### src/rtl/ep2_pkg.sv
// Shared definitions for the EP2 host-to-device packet demultiplexer:
// header field layout, default widths and the parser state encoding.
package ep2_pkg;

  localparam int PORT_LSB = 0;
  localparam int PORT_MSB = 1;
  localparam int PORT_WIDTH = PORT_MSB - PORT_LSB + 1;
  localparam logic [7:0] RSVD_MASK = 8'hFC;

  localparam int LEN_WIDTH_DEF = 16;
  localparam int COUNT_WIDTH_DEF = 32;

  typedef enum logic [1:0] {
    HEADER  = 2'd0,
    LEN_HI  = 2'd1,
    LEN_LO  = 2'd2,
    PAYLOAD = 2'd3
  } ep2_state_e;

  // Saturating increment used for the header error counter.
  function automatic logic [7:0] sat_inc8(input logic [7:0] v);
    return (v == 8'hFF) ? v : v + 8'd1;
  endfunction

endpackage

### src/rtl/ep2_port_counter.sv
// Single-port cumulative byte counter; wraps modulo 2^WIDTH because the
// consumer works with modular deltas.
module ep2_port_counter #(
  parameter int WIDTH = 32
) (
  input  logic             clk,
  input  logic             reset,
  input  logic             en,
  output logic [WIDTH-1:0] count
);

  // Count one byte per enabled cycle; synchronous active-low clear.
  always_ff @(posedge clk) begin
    if (!reset) begin
      count <= '0;
    end else if (en) begin
      count <= count + WIDTH'(1);
    end else begin
      count <= count;
    end
  end

endmodule

### src/rtl/ep2_packet_demux.sv
// Parses the EP2 byte stream into header/length/payload and steers payload
// bytes to the write FIFO selected by the header port field.
module ep2_packet_demux
  import ep2_pkg::*;
#(
  parameter int NUM_PORTS   = 4,
  parameter int COUNT_WIDTH = COUNT_WIDTH_DEF,
  parameter int LEN_WIDTH   = LEN_WIDTH_DEF
) (
  input  logic                           clk,
  input  logic                           reset,
  input  logic [7:0]                     in_data,
  input  logic                           in_valid,
  output logic                           in_ready,
  input  logic [NUM_PORTS-1:0]           fifo_full,
  output logic [NUM_PORTS-1:0]           fifo_write,
  output logic [8*NUM_PORTS-1:0]         fifo_write_data,
  output logic [COUNT_WIDTH*NUM_PORTS-1:0] write_fifo_byte_counts,
  output logic [7:0]                     header_error_count,
  output logic                           busy
);

  ep2_state_e            state, state_next;
  logic [PORT_WIDTH-1:0] cur_port, cur_port_next;
  logic [LEN_WIDTH-1:0]  remaining, remaining_next;
  logic [7:0]            hdr_err, hdr_err_next;
  logic                  accept;

  // State and parser datapath registers.
  always_ff @(posedge clk) begin
    if (!reset) begin
      state     <= HEADER;
      cur_port  <= '0;
      remaining <= '0;
      hdr_err   <= 8'd0;
    end else begin
      state     <= state_next;
      cur_port  <= cur_port_next;
      remaining <= remaining_next;
      hdr_err   <= hdr_err_next;
    end
  end

  // Handshake: only the currently addressed FIFO can stall the payload.
  always_comb begin
    in_ready = 1'b0;
    if (!reset) begin
      in_ready = 1'b0;
    end else if (state == PAYLOAD) begin
      in_ready = !fifo_full[cur_port];
    end else begin
      in_ready = 1'b1;
    end
  end

  assign accept = in_valid && in_ready;

  // Next-state logic; every transition happens on an accepted byte.
  always_comb begin
    state_next     = state;
    cur_port_next  = cur_port;
    remaining_next = remaining;
    hdr_err_next   = hdr_err;
    if (accept) begin
      case (state)
        HEADER: begin
          if ((in_data & RSVD_MASK) != 8'h00) begin
            hdr_err_next = sat_inc8(hdr_err);
          end else begin
            cur_port_next = in_data[PORT_MSB:PORT_LSB];
            state_next    = LEN_HI;
          end
        end
        LEN_HI: begin
          remaining_next = LEN_WIDTH'({in_data, 8'h00});
          state_next     = LEN_LO;
        end
        LEN_LO: begin
          remaining_next = {remaining[LEN_WIDTH-1:8], in_data};
          if ({remaining[LEN_WIDTH-1:8], in_data} == '0) begin
            state_next = HEADER;
          end else begin
            state_next = PAYLOAD;
          end
        end
        PAYLOAD: begin
          remaining_next = remaining - LEN_WIDTH'(1);
          if (remaining == LEN_WIDTH'(1)) begin
            state_next = HEADER;
          end else begin
            state_next = PAYLOAD;
          end
        end
        default: begin
          state_next = HEADER;
        end
      endcase
    end else begin
      state_next = state;
    end
  end

  // Zero-latency one-hot write strobe to the addressed FIFO.
  always_comb begin
    fifo_write = '0;
    for (int p = 0; p < NUM_PORTS; p++) begin
      if (accept && (state == PAYLOAD) && (cur_port == PORT_WIDTH'(p))) begin
        fifo_write[p] = 1'b1;
      end else begin
        fifo_write[p] = 1'b0;
      end
    end
  end

  assign fifo_write_data    = reset ? {NUM_PORTS{in_data}} : '0;
  assign header_error_count = hdr_err;
  assign busy               = reset && (state != HEADER);

  for (genvar p = 0; p < NUM_PORTS; p++) begin : g_cnt
    ep2_port_counter #(.WIDTH(COUNT_WIDTH)) u_cnt (
      .clk   (clk),
      .reset (reset),
      .en    (fifo_write[p]),
      .count (write_fifo_byte_counts[COUNT_WIDTH*p +: COUNT_WIDTH])
    );
  end

endmodule
### config.mk
export PLATFORM = ihp-sg13g2
export DESIGN_NAME = ep2_packet_demux
export DESIGN_NICKNAME = d
export VERILOG_FILES = /design/src/rtl/ep2_pkg.sv /design/src/rtl/ep2_port_counter.sv /design/src/rtl/ep2_packet_demux.sv
export SDC_FILE = /design/constraint.sdc
export NUM_CORES = 1
export LEC_CHECK = 0
export ABC_CLOCK_PERIOD_IN_PS = 1900
export BUFFER_PORTS_ARGS = -buffer_cell sg13g2_buf_2
export CAP_MARGIN = 30
export CORE_MARGIN = 20
export CORE_UTILIZATION = 55
export DETAILED_ROUTE_END_ITERATION = 8
export HOLD_SLACK_MARGIN = 0.03
export PLACE_DENSITY = 0.84
export RECOVER_POWER = 50
export SYNTH_ARGS = -nofsm -noshare
export SYNTH_HDL_FRONTEND = slang
export SYNTH_SLANG_ARGS = --single-unit
### constraint.sdc
create_clock -name clk -period 1.9 [get_ports clk]
set_input_delay 0.19 -clock clk [delete_from_list [all_inputs] [get_ports clk]]
set_output_delay 0.19 -clock clk [all_outputs]
set_load 0.03 [all_outputs]
* Word level (Yosys, flattened, before mapping)
Cells that the tools add are included.
** Cells by class
- Magnitude comparators :: 1
- Mux-type cells :: 14
- Add/sub/neg operators :: 6
- Bitwise gates (word level) :: 3
- Reduce and logical (&&, ||, !) cells :: 20
- Equal/unequal tests :: 9
** Operator list (number)
- $add A32 B1 Y32 const B :: 4
- $pmux W16 S3 :: 1
- $mux W32 :: 1
- $eq A16 B1 Y1 const B :: 1
- $logic_not A16 Y1 :: 1
- $sub A16 B1 Y16 const B :: 1
- $add A8 B1 Y8 const B :: 1
- $eq A2 B2 Y1 const B :: 4
- $eq A8 B8 Y1 const B :: 1
- $pmux W2 S4 :: 1
- $reduce_bool A8 Y1 :: 1
- $logic_and A1 B1 Y1 :: 7
- $mux W1 :: 7
- $mux W2 :: 3
- $reduce_and A3 Y1 :: 2
- $eq A2 B1 Y1 const B :: 2
- $logic_not A2 Y1 :: 2
- $reduce_and A2 Y1 :: 2
- $reduce_and A4 Y1 :: 1
- $reduce_bool A2 Y1 :: 2
- $lt A2 B3 Y1 const B :: 1
- $not A1 Y1 :: 3
- $reduce_bool A3 Y1 :: 1
- $bmux W1 S2 :: 1
- other kinds (2) :: 2
** Word-level totals
- Logic and storage cells :: 62
- Flip-flop bits (word level) :: 156
- Bits of input ports :: 15

* Depth between registers and ports, before layout
Gate-level depths: netlist of run 1.
- Word-level depth :: 9
- Gate-level depth with buffers :: 10
- Depth with buffers taken out :: 5

* Modules after synthesis
Synthesis of run 1 repeated with hierarchy kept, for this count alone.
** Unflattened totals
- Cells, all modules :: 1016
- Area total of the unflattened synthesis :: 16202.4 um^2
** By module, submodules not included
- ep2_port_counter :: area each 3128.0 um^2, instances 4, sequential area each 1567.6 um^2, cells each 184
- ep2_packet_demux :: area each 3690.3 um^2, instances 1, sequential area each 1371.7 um^2, cells each 280

* Worst setup path before layout of run 1
No wires, ideal clock.
- Kind :: register -> register
- Start point :: register g_cnt[1].u_cnt.count[2]
- End point :: register g_cnt[1].u_cnt.count[28]
- Stages on the path, launching flop included :: 9
- Path buffers :: 3
- Data arrival time :: 1.268 ns
- Data required time :: 1.774 ns
- Setup slack :: 0.506 ns
- Cell sequence :: dfrbpq_1 > and3_1 > buf_1 > and4_1 > buf_2 > nand3_1 > buf_1 > or4_1 > a21oi_1
** On the way
- Cells in the longest elaborated chain, start to end :: 1
** Ends and longest elaborated chain
- start, declared :: RTL line ep2_port_counter.sv:9 : output logic [WIDTH-1:0] count
- start signal, assigned :: RTL line ep2_port_counter.sv:17 : count <= count + WIDTH'(1);
- start signal, assigned :: RTL line ep2_port_counter.sv:19 : count <= count;
- $add A32 B1 Y32 :: RTL line ep2_port_counter.sv:17
No other way between the ends.
A chain may end at the register's enable or synchronous reset.

* Worst setup path in the final report of run 1
- Start point :: register cur_port[0]
- End point :: register g_cnt[2].u_cnt.count[28]
** On the way
- Cells in the longest elaborated chain, start to end :: 9
- Elaborated cells between the ends (all ways) :: 10
** Ends and longest elaborated chain
- start, declared :: RTL line ep2_packet_demux.sv:24 : logic [PORT_WIDTH-1:0] cur_port, cur_port_next;
- start signal, assigned :: RTL line ep2_packet_demux.sv:38 : cur_port <= cur_port_next;
- $bmux W1 S2 :: RTL line ep2_packet_demux.sv:50 : in_ready = !fifo_full[cur_port];
- $mux W1 (not written as such) :: RTL line ep2_packet_demux.sv:50
- $logic_not A1 Y1 :: RTL line ep2_packet_demux.sv:50
- $mux W1 :: RTL line ep2_packet_demux.sv:49 : end else if (state == PAYLOAD) begin
- $mux W1 :: RTL line ep2_packet_demux.sv:47 : if (!reset) begin
- $logic_and A1 B1 Y1 :: RTL line ep2_packet_demux.sv:56 : assign accept = in_valid && in_ready;
- $logic_and A1 B1 Y1 :: RTL line ep2_packet_demux.sv:107 : if (accept && (state == PAYLOAD) && (cur_port == PORT_WIDTH'(p))) begin
- $logic_and A1 B1 Y1 * :: RTL line ep2_packet_demux.sv:107
- $mux W1 * :: RTL line ep2_packet_demux.sv:107
- end signal, assigned :: RTL line ep2_port_counter.sv:17
- end signal, assigned :: RTL line ep2_port_counter.sv:19
- end, declared :: RTL line ep2_port_counter.sv:9
Mark *: on every way between the ends. The rest lies on a longest branch, timed or not. The select of a mux whose other input is x is not followed.

==> metrics.md, run 1 <==
| Metric | Value |
|---|---|
| Final WS setup | `0.2144 ns` |
| Via count of the first global-routing pass | `7,873` |
| Die H | `210.5 um` |
| Max-fanout violation count | `1` |
| Max Fanout on Critical Path | `8` |
| Hpwl dp | `25.55 mm` |
| Metal4 Wirelength | `1.156 mm` |
| Critical Path Sink Type | `register` |
| Antenna-violating nets left | `0` |
| Row Count | `44` |
| Vias post-DR | `7,909` |
| Leading post-synthesis cells by cell area | `dfrbpq_1 (48%), nor2_1 (4.8%), nand4_1 (4.6%)` |
| Die Area | `44,290 sq um` |
| Worst skew pair latency | `0.37 ns` |
| Avg Cell Area, Syn | `16.00 sq um` |
| Pin count of the biggest net entering global routing | `17` |
| Die W | `210.5 um` |
| Ant. Diodes | `0` |
| CORE AREA | `28,260 sq um` |
| Root Driver | `buf_8` |
| Ys flop type | `dfrbpq_1` |
| Fin cells | `1,365` |
| First-pass GRT wire length | `52.06 mm` |
| Inst Count DP | `1,311` |
| Hold WC Path Type | `input pin to register` |
| Power density over the cells | `420.3 nW/um^2` |
| Worst clock skew | `0.004254 ns` |
| Port Buffers | `188` |
| Hold slack | `0.08768 ns` |
| N_taps | `0` |
| Failing checks | `max-fanout violations` |
| Synth top area share | `0.4783` |
| CTS buffer count | `49` |
| LEAKAGE | `628.4 nW` |
| Clock slew at reported path FFs | `0.03 ns` |
| Avg WL per Cell | `23.96 um` |
| H-tree lvl count | `5` |
| Detailed Routing Iterations Pass 1 | `5` |
| CP Data Required Time | `2.14 ns` |
| RSZ-0062 raised after global routing | `no` |
| Fin crit share | `0.8872` |
| Fin. Hold Viols | `0` |
| Critical path class | `register to register` |
| I/O pins | `189` |
| Synthesized area | `15,980 sq um` |
| Max-Cap Viols | `0` |
| CP arrival | `1.92 ns` |
| DRT iter0 DRCs | `564` |
| Initial Utilization | `0.5654` |
| Post-Syn Instances | `999` |
| Gpl congestion | `0.5567` |
| WL Metal3 | `13.73 mm` |
| Synthesized flop and latch total | `156` |
| Setup bufs post-CTS | `0` |
| Max-Slew Margin vs Limit | `0.8432` |
| CTS tree | `done` |
| Status | `finished, violations left` |
| Commonest non-fill, non-tap cell in the layout | `buf_1` |
| DR vias/cell | `5.794` |
| Worst Setup Start Kind | `register` |
| Largest area contributor in the netlist | `dfrbpq_1` |
| Wl on Metal2 | `17.80 mm` |
| Setup TNS | `0 ns` |
| Share of layout cells above drive strength 1 | `0.06667` |
| Pwr Total | `8.302 mW` |
| Final Slew Violations | `0` |
| Yosys warns | `1` |
| Gr usage total | `0.09798` |
| Layout area overhead | `23.61%` |
| Netlist cell types | `32` |
| Post-place setup slack | `0.1312 ns` |
| Commonest cells after routing, fill and taps aside | `buf_1 (229), dfrbpq_1 (156), tiehi (156)` |
| Slew @ Worst Pin | `0.3930 ns` |
| Seq/Total Area, Yosys | `0.4783` |
| Maximum VDD drop | `5.344 mV` |
| # DRC | `0` |
| Clk sinks | `156` |
| CTS Buffer Depth | `3` |
| Total Wirelength | `32.70 mm` |
| Minimum clock period | `1.686 ns` |
| Final setup vio count | `0` |
| Nets | `1,378` |
| Fmax achieved | `0.5933 GHz` |
| Initial antenna violation count | `0` |
| Grt ovf | `0` |
-- metal layers --
metal   global-route usage  part of all wire
Metal4                   0             0.035
Metal3              0.1431              0.42
Metal2              0.2625              0.54
Metal5                   0           0.00043
-- kinds of logic (layout without fill, tap and decap cells) --
group / Yosys count / count (layout) / share of synthesized area
muxes: 10 / 10 / 0.01135
buffers and inverters: 126 / 337 / 0.06097
other: 1 / 156 / 0.0004542
DFF: 156 / 156 / 0.4783
AOI/OAI and AO/OA: 152 / 152 / 0.08913
and+or+nand+nor: 476 / 476 / 0.2890
xor gates and xnor gates: 78 / 78 / 0.07085
-- flip-flops by register name, summed over array words and instances (netlist names) --
signal,count
g_cnt.u_cnt.count,128
remaining,16
header_error_count,8
cur_port,2
state,2
-- cell type report --
class                      count  area [sq um]
inverter                      21         114.3
multi-input combinational    716          7359
clock inverter                 4         21.77
sequential                   156          7642
tie                          156          1132
clock buffer                  49          1504
timing repair buffer         263          1978
fill                        1407          8510
-- synthesized netlist by cell type (3+ instances only) --
library cell,instances
and4_1,12
xnor2_1,29
nand3_1,53
or3_1,45
buf_8,3
nand4_1,67
or2_1,7
nor2b_1,5
nor4_2,6
o21ai_1,79
a21oi_1,62
buf_2,19
nor4_1,17
nor3_1,17
xor2_1,49
inv_1,21
nand3b_1,4
or4_1,10
and2_1,50
buf_1,81
nor2_1,106
mux2_1,10
nand2_1,55
nand2b_1,6
and3_1,14
a221oi_1,5
dfrbpq_1,156
a21o_1,4
-- through the flow --
stage                       util  instance area (sq um)
final                     0.6989                  19750
after CTS                 0.7090                  20040
after detailed placement  0.6545                  18500
after floorplan                -                  17100
after global placement    0.6545                  18500
after global routing      0.6989                  19750
-- power by group --
group / internal, mW / switching [mW]
sequential: 4.46 / 0.00895
combinational: 0.0604 / 0.180
clock: 2.50 / 1.09
-- repair_timing --
action	CTS	global route
hold buffers	1	0
gates resized for setup	0	2
setup endpoints to repair	0	5
hold endpoints to repair	1	0
-- path summary, 6_finish.rpt --
kind                            depth (start not counted)  slack, ns                               endpoint                  startpoint
worst max-delay path                                    8       0.21  g_cnt[2].u_cnt.count[28]$_SDFFE_PN0P_    cur_port[0]$_SDFFE_PN0P_
worst min-delay path                                    3       0.09              remaining[7]$_SDFFE_PN0P_                  in_data[7]
worst min register to register                          2       0.31             remaining[15]$_SDFFE_PN0P_  remaining[15]$_SDFFE_PN0P_
worst max register to register                          8       0.21  g_cnt[2].u_cnt.count[28]$_SDFFE_PN0P_    cur_port[0]$_SDFFE_PN0P_
-- worst max-delay path: stages, from the launching register on --
cell and delay (ns):
dfrbpq_1 0.23, buf_1 0.14, nand3b_1 0.17, nor4_2 0.16
nand4_1 0.26, buf_1 0.19, buf_1 0.16, or3_1 0.17
a21oi_1 0.07
Power figures use the tool's default switching activity.
==> inputs of run 2 (changes only) <==
Settings changed: ABC_CLOCK_PERIOD_IN_PS 1900 to 2000.
Clock period 1.9 ns to 2 ns, I/O delays scaled along.
==> run 2 against run 1 <==
The run still ends with max-fanout violations unresolved; worst hold slack got worse by 0.036 ns; count of clock-buffer cells in the layout unchanged; flip-flop and latch count unchanged; die area did not move; combinational power fell by 4%; sequential share of layout area is 0.096 points lower; clock power shrank 5%; critical endpoint is now fifo_write[0]; largest power group unchanged.
==> metrics.md, run 2 (same netlist as run 1, synthesis figures left out) <==
| Metric | Value |
|---|---|
| Post-place setup slack | `0.2457 ns (was 0.1312 ns)` |
| Pwr Total | `7.890 mW (was 8.302 mW)` |
| Fmax achieved | `0.5637 GHz` |
| Initial antenna violation count | `0 (unchanged)` |
| Fillers | `1,396 (was 1,407)` |
| Final Slew Violations | `0 (unchanged)` |
| WL Metal3 | `13.81 mm (was 13.73 mm)` |
| Register share of total power | `0.538 (was 0.539)` |
| Maximum VDD drop | `15.11 mV (was 5.344 mV)` |
| Hold slack | `0.05208 ns (was 0.08768 ns)` |
| # DRC | `0 (unchanged)` |
| Final setup vio count | `0 (unchanged)` |
| CP arrival | `1.57 ns (was 1.92 ns)` |
| Max-fanout violation count | `1 (unchanged)` |
| Minimum clock period | `1.774 ns` |
| Total Wirelength | `33.67 mm (was 32.70 mm)` |
| DR vias/cell | `5.850 (was 5.794)` |
| Cells resized by post-CTS repair | `0 (unchanged)` |
| Most flops, register | `g_cnt.u_cnt.count (unchanged)` |
| Die W | `210.5 um (unchanged)` |
| Worst skew pair latency | `0.37 ns (about the same)` |
| Gpl congestion | `0.5538 (was 0.5567)` |
| P_int | `6.673 mW (was 7.023 mW)` |
| Share of layout cells above drive strength 1 | `0.06200 (was 0.06667)` |
| Metal4 Wirelength | `1.084 mm (was 1.156 mm)` |
| Fin. Hold Viols | `0 (unchanged)` |
| N_taps | `0 (unchanged)` |
| Comb power frac | `0.029 (about the same)` |
| Area of placed instances | `18,520 sq um (was 18,500 sq um)` |
| Root Driver | `buf_8 (unchanged)` |
| Antenna-violating nets left | `0 (unchanged)` |
| Port Buffers | `188 (unchanged)` |
| Post-Layout Inst Area | `19,800 sq um (was 19,750 sq um)` |
| Fin crit share | `0.8870` |
| Vias post-DR | `8,020 (was 7,909)` |
| Avg WL per Cell | `24.56 um (was 23.96 um)` |
| CP max stage delay | `0.43 ns (was 0.26 ns)` |
| Slew @ Worst Pin | `0.4312 ns (was 0.3930 ns)` |
| Commonest cells after routing, fill and taps aside | `buf_1 (238), dfrbpq_1 (156), tiehi (156) (was buf_1 (229), dfrbpq_1 (156), tiehi (156))` |
| Failing checks | `max-fanout violations (unchanged)` |
| Hpwl dp | `26.05 mm (was 25.55 mm)` |
| Wl on Metal2 | `18.77 mm (was 17.80 mm)` |
| Clock Power Share | `0.432 (about the same)` |
| Die Area | `44,290 sq um (unchanged)` |
| CTS tree | `done (unchanged)` |
| Hold WC Path Type | `input pin to register (unchanged)` |
| Status | `finished, violations left (unchanged)` |
| Clock slew at reported path FFs | `0.03 ns (about the same)` |
| First-pass GRT wire length | `52.19 mm (was 52.06 mm)` |
| CTS buffer count | `49 (unchanged)` |
| LEAKAGE | `626.8 nW (was 628.4 nW)` |
| Via count of the first global-routing pass | `7,816 (was 7,873)` |
| Critical path class | `register to primary output (was register to register)` |
| Net Switching | `1.217 mW (was 1.278 mW)` |
| Setup TNS | `0 ns (unchanged)` |
| CP cell instances | `nand3b_1, nor3_1, buf_2 (was buf_1, nand3b_1, nor4_2, nand4_1, buf_1, buf_1, or3_1, a21oi_1)` |
| Layout area overhead | `23.91% (was 23.61%)` |
| Row Count | `44 (unchanged)` |
| Max-Cap Viols | `0 (unchanged)` |
| CORE AREA | `28,260 sq um (unchanged)` |
| Max stage delay cell, worst path | `nor3_1 (was nand4_1)` |
| RSZ-0062 raised after global routing | `no (unchanged)` |
| Max Fanout on Critical Path | `7 (was 8)` |
| Clk sinks | `156 (unchanged)` |
| Initial Utilization | `0.5654 (unchanged)` |
| Die H | `210.5 um (unchanged)` |
| I/O pins | `189 (unchanged)` |
| DRT iter0 DRCs | `416 (was 564)` |
| Worst Setup Start Kind | `register (unchanged)` |
| CP Data Required Time | `1.80 ns (was 2.14 ns)` |
| Worst clock skew | `0.007390 ns (was 0.004254 ns)` |
| Grt ovf | `0 (unchanged)` |
| Gr usage total | `0.09911 (was 0.09798)` |
| Nets | `1,384 (was 1,378)` |
| Largest register FFs | `128 (unchanged)` |
| CTS Buffer Depth | `3 (unchanged)` |
| Pin count of the biggest net entering global routing | `17 (unchanged)` |
| Max-Slew Margin vs Limit | `0.8280 (was 0.8432)` |
| Commonest non-fill, non-tap cell in the layout | `buf_1 (unchanged)` |
| Final WS setup | `0.2260 ns (was 0.2144 ns)` |
| Switching part of the total | `0.1542 (was 0.1539)` |
| Ant. Diodes | `0 (unchanged)` |
| Critical Path Sink Type | `primary output (was register)` |
| H-tree lvl count | `5 (unchanged)` |
| Detailed Routing Iterations Pass 1 | `4 (was 5)` |
| Power density over the cells | `398.5 nW/um^2 (was 420.3 nW/um^2)` |
-- run 2: cell types whose count changed in the layout (fill, tap and decap cells not counted) --
| cell | delta |
|---|---|
| buf_1 | +9 |
| buf_2 | -5 |
| dlygate4sd3_1 | +2 |
| nand2_1 | +1 |
| nand2_2 | -1 |
-- run 2: per-stage QoR --
| step | util | instances |
|---|---|---|
| after floorplan | - | 1154 |
| after global routing | 0.7006 | 1371 |
| final | 0.7006 | 1371 |
| after global placement | 0.6554 | 1315 |
| after detailed placement | 0.6554 | 1315 |
| after CTS | 0.7094 | 1368 |
-- run 2: final timing paths --
path / from / to / slack, ns / depth (start not counted)
setup / recovery: state[0]$_SDFFE_PN0P_ / fifo_write[0] / 0.23 / 3
hold reg to reg: remaining[15]$_SDFFE_PN0P_ / remaining[15]$_SDFFE_PN0P_ / 0.30 / 2
hold / removal: reset / g_cnt[1].u_cnt.count[1]$_SDFFE_PN0P_ / 0.05 / 2
setup reg to reg: state[0]$_SDFFE_PN0P_ / g_cnt[2].u_cnt.count[18]$_SDFFE_PN0P_ / 0.23 / 7
-- run 2: timing repair --
action	CTS	global route
setup buffers	0	0
hold endpoints to repair	0	2
hold buffers	0	3
-- run 2: power groups by stage --
stage / Clock [mW] / Combinational, mW / Sequential (mW)
global placement: 0 / 0.224 / 4.28
detailed placement: 0 / 0.226 / 4.28
global route: 3.59 / 0.256 / 4.25
finish: 3.41 / 0.231 / 4.25
CTS: 3.45 / 0.228 / 4.25
floorplan: 0 / 0.162 / 4.28
-- run 2: area by class of cell --
cell class | instances | area [sq um] | area share
Multi-Input combinational cell | 716 | 7356 | 0.3715
Clock inverter | 4 | 21.77 | 0.001100
Inverter | 21 | 114.3 | 0.005773
Sequential cell | 156 | 7642 | 0.3860
Clock buffer | 49 | 1504 | 0.07596
Tie cell | 156 | 1132 | 0.05718
Timing Repair Buffer | 269 | 2030 | 0.1025
-- run 2: critical path, delay by kind of cell, from the launching register on --
| kind | cells | cell delay [ns] |
|---|---|---|
| buffers and inverters | 1 | 0.22 |
| DFF | 1 | 0.24 |
| and+or+nand+nor | 2 | 0.75 |
-- run 2: routing by layer --
metal / vias up / track usage / share of wire
Metal1: 4181 / - / -
Metal2: 3613 / 0.2629 / 0.56
Metal3: 224 / 0.1467 / 0.41
Metal4: 2 / 0.00009945 / 0.032
Metal5: - / 0 / 0.00021
==> inputs of run 3 (changes only) <==
Settings changed: ABC_AREA from default to 1, BUFFER_PORTS_ARGS -buffer_cell sg13g2_buf_2 to default, CORE_MARGIN 20 to default, DONT_BUFFER_PORTS from default to 1, PLACE_DENSITY 0.84 to 0.76.
==> run 3 against run 2 <==
Via count down 4.1%; core utilization up 6.3 points; highest routed layer unchanged; the run ends with negative hold slack, max-fanout violations, negative setup slack unresolved; flip-flop and latch count unchanged; worst hold slack worse by 0.12 ns.
==> metrics.md, run 3 <==
| Metric | Value |
|---|---|
| Hold_sp | `reset (unchanged)` |
| WP buf/inv | `4 (was 1)` |
| Gpl congestion | `0.5317 (was 0.5538)` |
| Most frequent cell after synthesis | `nor2_1 (was dfrbpq_1)` |
| WHS Endpoint | `g_cnt[3].u_cnt.count[28]$_SDFFE_PN0P_ (was g_cnt[1].u_cnt.count[1]$_SDFFE_PN0P_)` |
| Most flops, register | `g_cnt.u_cnt.count (unchanged)` |
| Synth top cells by count | `nor2_1 (173), dfrbpq_1 (156), inv_1 (153), nor3_1 (143), nand2_1 (95) (was dfrbpq_1 (156), nor2_1 (106), buf_1 (81), o21ai_1 (79), nand4_1 (67))` |
| Pin count of the biggest net entering global routing | `31 (was 17)` |
| Max-Slew Margin vs Limit | `0.7987 (was 0.8280)` |
| Antenna-violating nets left | `0 (unchanged)` |
| Largest area contributor in the netlist | `dfrbpq_1 (unchanged)` |
| Avg Cell Area, Syn | `14.52 sq um (was 16.00 sq um)` |
| Vias post-DR | `7,688 (was 8,020)` |
| R2r startpoint | `cur_port[0]$_SDFFE_PN0P_ (was state[0]$_SDFFE_PN0P_)` |
| Nets | `1,437 (was 1,384)` |
| Reg2Reg Depth | `23 (was 7)` |
| N_taps | `0 (unchanged)` |
| Leading post-synthesis cells by cell area | `dfrbpq_1 (53%), nor3_1 (8.9%), nor2_1 (8.6%) (was dfrbpq_1 (48%), nor2_1 (4.8%), nand4_1 (4.6%))` |
| Final setup vio count | `18 (was 0)` |
| Worst skew pair latency | `0.37 ns (about the same)` |
| Area occupied by multi-input gates | `6167 sq um (was 7356 sq um)` |
| CTS Buffer Depth | `3 (unchanged)` |
| Critical Path Sink Type | `register (was primary output)` |
| CTS buffer count | `49 (unchanged)` |
| CP cell instances | `inv_4, nand2_2, o21ai_1, nor2_1, nand4_1, buf_2, nor2_2, nand2_2, inv_2, nand2_2, nor2b_2, nand2_2, nor3_2, nand2_2, nor2_2, nand2_2, nor2b_2, nand2_2, nor2_2, nand2_2, inv_2, nor2_2, nor3_2 (was nand3b_1, nor3_1, buf_2)` |
| Hold WC Path Type | `input pin to register (unchanged)` |
| RSZ-0062 raised after global routing | `yes (was no)` |
| Detailed Routing Iterations Pass 1 | `4 (unchanged)` |
| Worst Setup Start Kind | `register (unchanged)` |
| Port Buffers | `0 (was 188)` |
| CTS tree | `done (unchanged)` |
| Slew @ Worst Pin | `0.5047 ns (was 0.4312 ns)` |
| Max stage delay cell, worst path | `dfrbpq_2 (was nor3_1)` |
| Most common cell on crit path | `nand2_2` |
| Fin crit share | `1.051 (was 0.8870)` |
| CP Data Required Time | `2.24 ns (was 1.80 ns)` |
| Reg2Reg Capture Point | `g_cnt[1].u_cnt.count[21]$_SDFFE_PN0P_ (was g_cnt[2].u_cnt.count[18]$_SDFFE_PN0P_)` |
| Initial antenna violation count | `0 (unchanged)` |
| Max Fanout on Critical Path | `5 (was 7)` |
| I/O pins | `189 (unchanged)` |
| Avg WL per Cell | `22.73 um (was 24.56 um)` |
| Failing checks | `negative hold slack, max-fanout violations, negative setup slack (was max-fanout violations)` |
| Die W | `197.5 um (was 210.5 um)` |
| CP max stage delay | `0.22 ns (was 0.43 ns)` |
| Layout area overhead | `35.40% (was 23.91%)` |
| Post-place setup slack | `-0.1072 ns (was 0.2457 ns)` |
| Total Wirelength | `32.39 mm (was 33.67 mm)` |
| Worst setup path startpoint | `cur_port[0]$_SDFFE_PN0P_ (was state[0]$_SDFFE_PN0P_)` |
| Power density over the cells | `398.2 nW/um^2 (was 398.5 nW/um^2)` |
| Fin. Hold Viols | `5 (was 0)` |
| Share of layout cells above drive strength 1 | `0.1754 (was 0.06200)` |
| Maximum VDD drop | `10.59 mV (was 15.11 mV)` |
| CORE AREA | `25,760 sq um (was 28,260 sq um)` |
| Synthesized flop and latch total | `156 (unchanged)` |
| Minimum clock period | `2.102 ns (was 1.774 ns)` |
| Gr usage total | `0.1047 (was 0.09911)` |
| Critical path class | `register to register (was register to primary output)` |
| Pwr Total | `7.831 mW (was 7.890 mW)` |
| Clock slew at reported path FFs | `0.03 ns (about the same)` |
| Hold Buf Count CTS | `23 (was 0)` |
| Final WS setup | `-0.1019 ns (was 0.2260 ns)` |
| Fmax achieved | `0.4758 GHz (was 0.5637 GHz)` |
| Largest register FFs | `128 (unchanged)` |
| Hold slack | `-0.07025 ns (was 0.05208 ns)` |
| Die H | `197.5 um (was 210.5 um)` |
| Final Slew Violations | `0 (unchanged)` |
| Max-fanout violation count | `1 (unchanged)` |
| Ys flop type | `dfrbpq_1 (unchanged)` |
| Row Count | `42 (was 44)` |
| Synth top area share | `0.5262 (was 0.4783)` |
| DRT iter0 DRCs | `464 (was 416)` |
| Grt ovf | `0 (unchanged)` |
| Status | `finished, violations left (unchanged)` |
| Yosys warns | `1 (unchanged)` |
| H-tree lvl count | `5 (unchanged)` |
| Fillers | `1,167 (was 1,396)` |
| # DRC | `0 (unchanged)` |
| Die Area | `39,010 sq um (was 44,290 sq um)` |
| Netlist cell types | `29 (was 32)` |
| Top delay family on crit path | `simple AND/OR/NAND/NOR gates (unchanged)` |
| Worst Hold Depth | `2 (unchanged)` |
| LEAKAGE | `489.3 nW (was 626.8 nW)` |
| Synthesized area | `14,520 sq um (was 15,980 sq um)` |
| Hpwl dp | `23.18 mm (was 26.05 mm)` |
| First-pass GRT wire length | `48.22 mm (was 52.19 mm)` |
| DR vias/cell | `5.395 (was 5.850)` |
| CP arrival | `2.34 ns (was 1.57 ns)` |
| R2R Setup Slk | `-0.10 ns (was 0.23 ns)` |
| Seq/Total Area, Yosys | `0.5262 (was 0.4783)` |
| Commonest non-fill, non-tap cell in the layout | `buf_1 (unchanged)` |
| Critical path depth | `23 (was 3)` |
| Max-Cap Viols | `0 (unchanged)` |
| Post-Syn Instances | `1,000 (was 999)` |
| Ant. Diodes | `0 (unchanged)` |
| Commonest cells after routing, fill and taps aside | `buf_1 (219), tiehi (156), dfrbpq_1 (153) (was buf_1 (238), dfrbpq_1 (156), tiehi (156))` |
| Clk sinks | `156 (unchanged)` |
| Reg area | `7648 sq um (was 7642 sq um)` |
| Root Driver | `buf_8 (unchanged)` |
| Worst clock skew | `0.007900 ns (was 0.007390 ns)` |
| Initial Utilization | `0.5639 (was 0.5654)` |
| Via count of the first global-routing pass | `7,487 (was 7,816)` |
==> run 3: worst max path at each step <==
stage | to | slack, ns
5_1_grt | g_cnt[1].u_cnt.count[21]$_SDFFE_PN0P_ | -0.27
6_report | g_cnt[1].u_cnt.count[21]$_SDFFE_PN0P_ | -0.10
2_1_floorplan | g_cnt[3].u_cnt.count[27]$_SDFFE_PN0P_ | -0.03
3_3_place_gp | g_cnt[3].u_cnt.count[27]$_SDFFE_PN0P_ | -0.02
4_1_cts | g_cnt[3].u_cnt.count[27]$_SDFFE_PN0P_ | -0.01
3_5_place_dp | g_cnt[0].u_cnt.count[31]$_SDFFE_PN0P_ | -0.11
==> run 3: worst register-to-register path, stage by stage, from the launching register on <==
cell	delay, ns
dfrbpq_2	0.22
inv_4	0.04
nand2_2	0.03
o21ai_1	0.08
nor2_1	0.09
nand4_1	0.16
buf_2	0.12
nor2_2	0.08
nand2_2	0.07
inv_2	0.04
nand2_2	0.06
nor2b_2	0.08
nand2_2	0.07
nor3_2	0.12
nand2_2	0.08
nor2_2	0.09
nand2_2	0.07
nor2b_2	0.07
nand2_2	0.07
nor2_2	0.10
nand2_2	0.07
inv_2	0.05
nor2_2	0.04
nor3_2	0.08
==> run 3: final cells by class <==
type | count | share of cell area
sequential | 156 | 0.3889
timing repair buffer | 269 | 0.1138
inverter | 156 | 0.04816
clock buffer | 50 | 0.07685
clock inverter | 4 | 0.001107
multi-input combinational | 634 | 0.3136
tie | 156 | 0.05757
==> run 3: per-layer routing <==
layer   wire [um]  up-vias  GRT usage  share of wire
Metal5         41        -          0         0.0013
Metal4       1178        2  0.0007938          0.036
Metal1          -     4065          -              -
Metal3      13140      195     0.1578           0.41
Metal2      18030     3426     0.2727           0.56
==> run 3: power by group <==
part,switching (mW),total (mW),internal [mW]
Combinational,0.129,0.160,0.0312
Sequential,0.00537,4.24,4.23
Clock,1.05,3.43,2.38
==> run 3: kinds of logic after synthesis <==
group / after synthesis / share of synthesized area
compound gates: 89 / 0.05944
other cells: 1 / 0.0004997
simple gates: 530 / 0.3108
flops: 156 / 0.5262
buf+inv: 209 / 0.08807
xor+xnor: 15 / 0.01499
==> run 3: stage by stage <==
stage / util / cell area, sq um / instances / setup TNS, ns / hold WS [ns]
floorplan: - / 15650 / 1155 / -0.02983 / 0.2939
global route: 0.7635 / 19670 / 1425 / -6.845 / -0.08031
CTS: 0.7291 / 18780 / 1392 / -0.01494 / -0.07425
finish: 0.7635 / 19670 / 1425 / -0.9321 / -0.07025
global placement: 0.6480 / 16690 / 1299 / -0.03507 / 0.3043
detailed placement: 0.6480 / 16690 / 1299 / -0.8916 / 0.3150
==> run 3: repair_timing <==
item | 4_1_cts | 5_1_grt
setup endpoints to repair | 23 | 74
endpoints found under the hold margin | 25 | 5
cloned | 0 | 0
setup buffers | 16 | 46
gates resized for setup | 23 | 155
pin swaps | 6 | 39
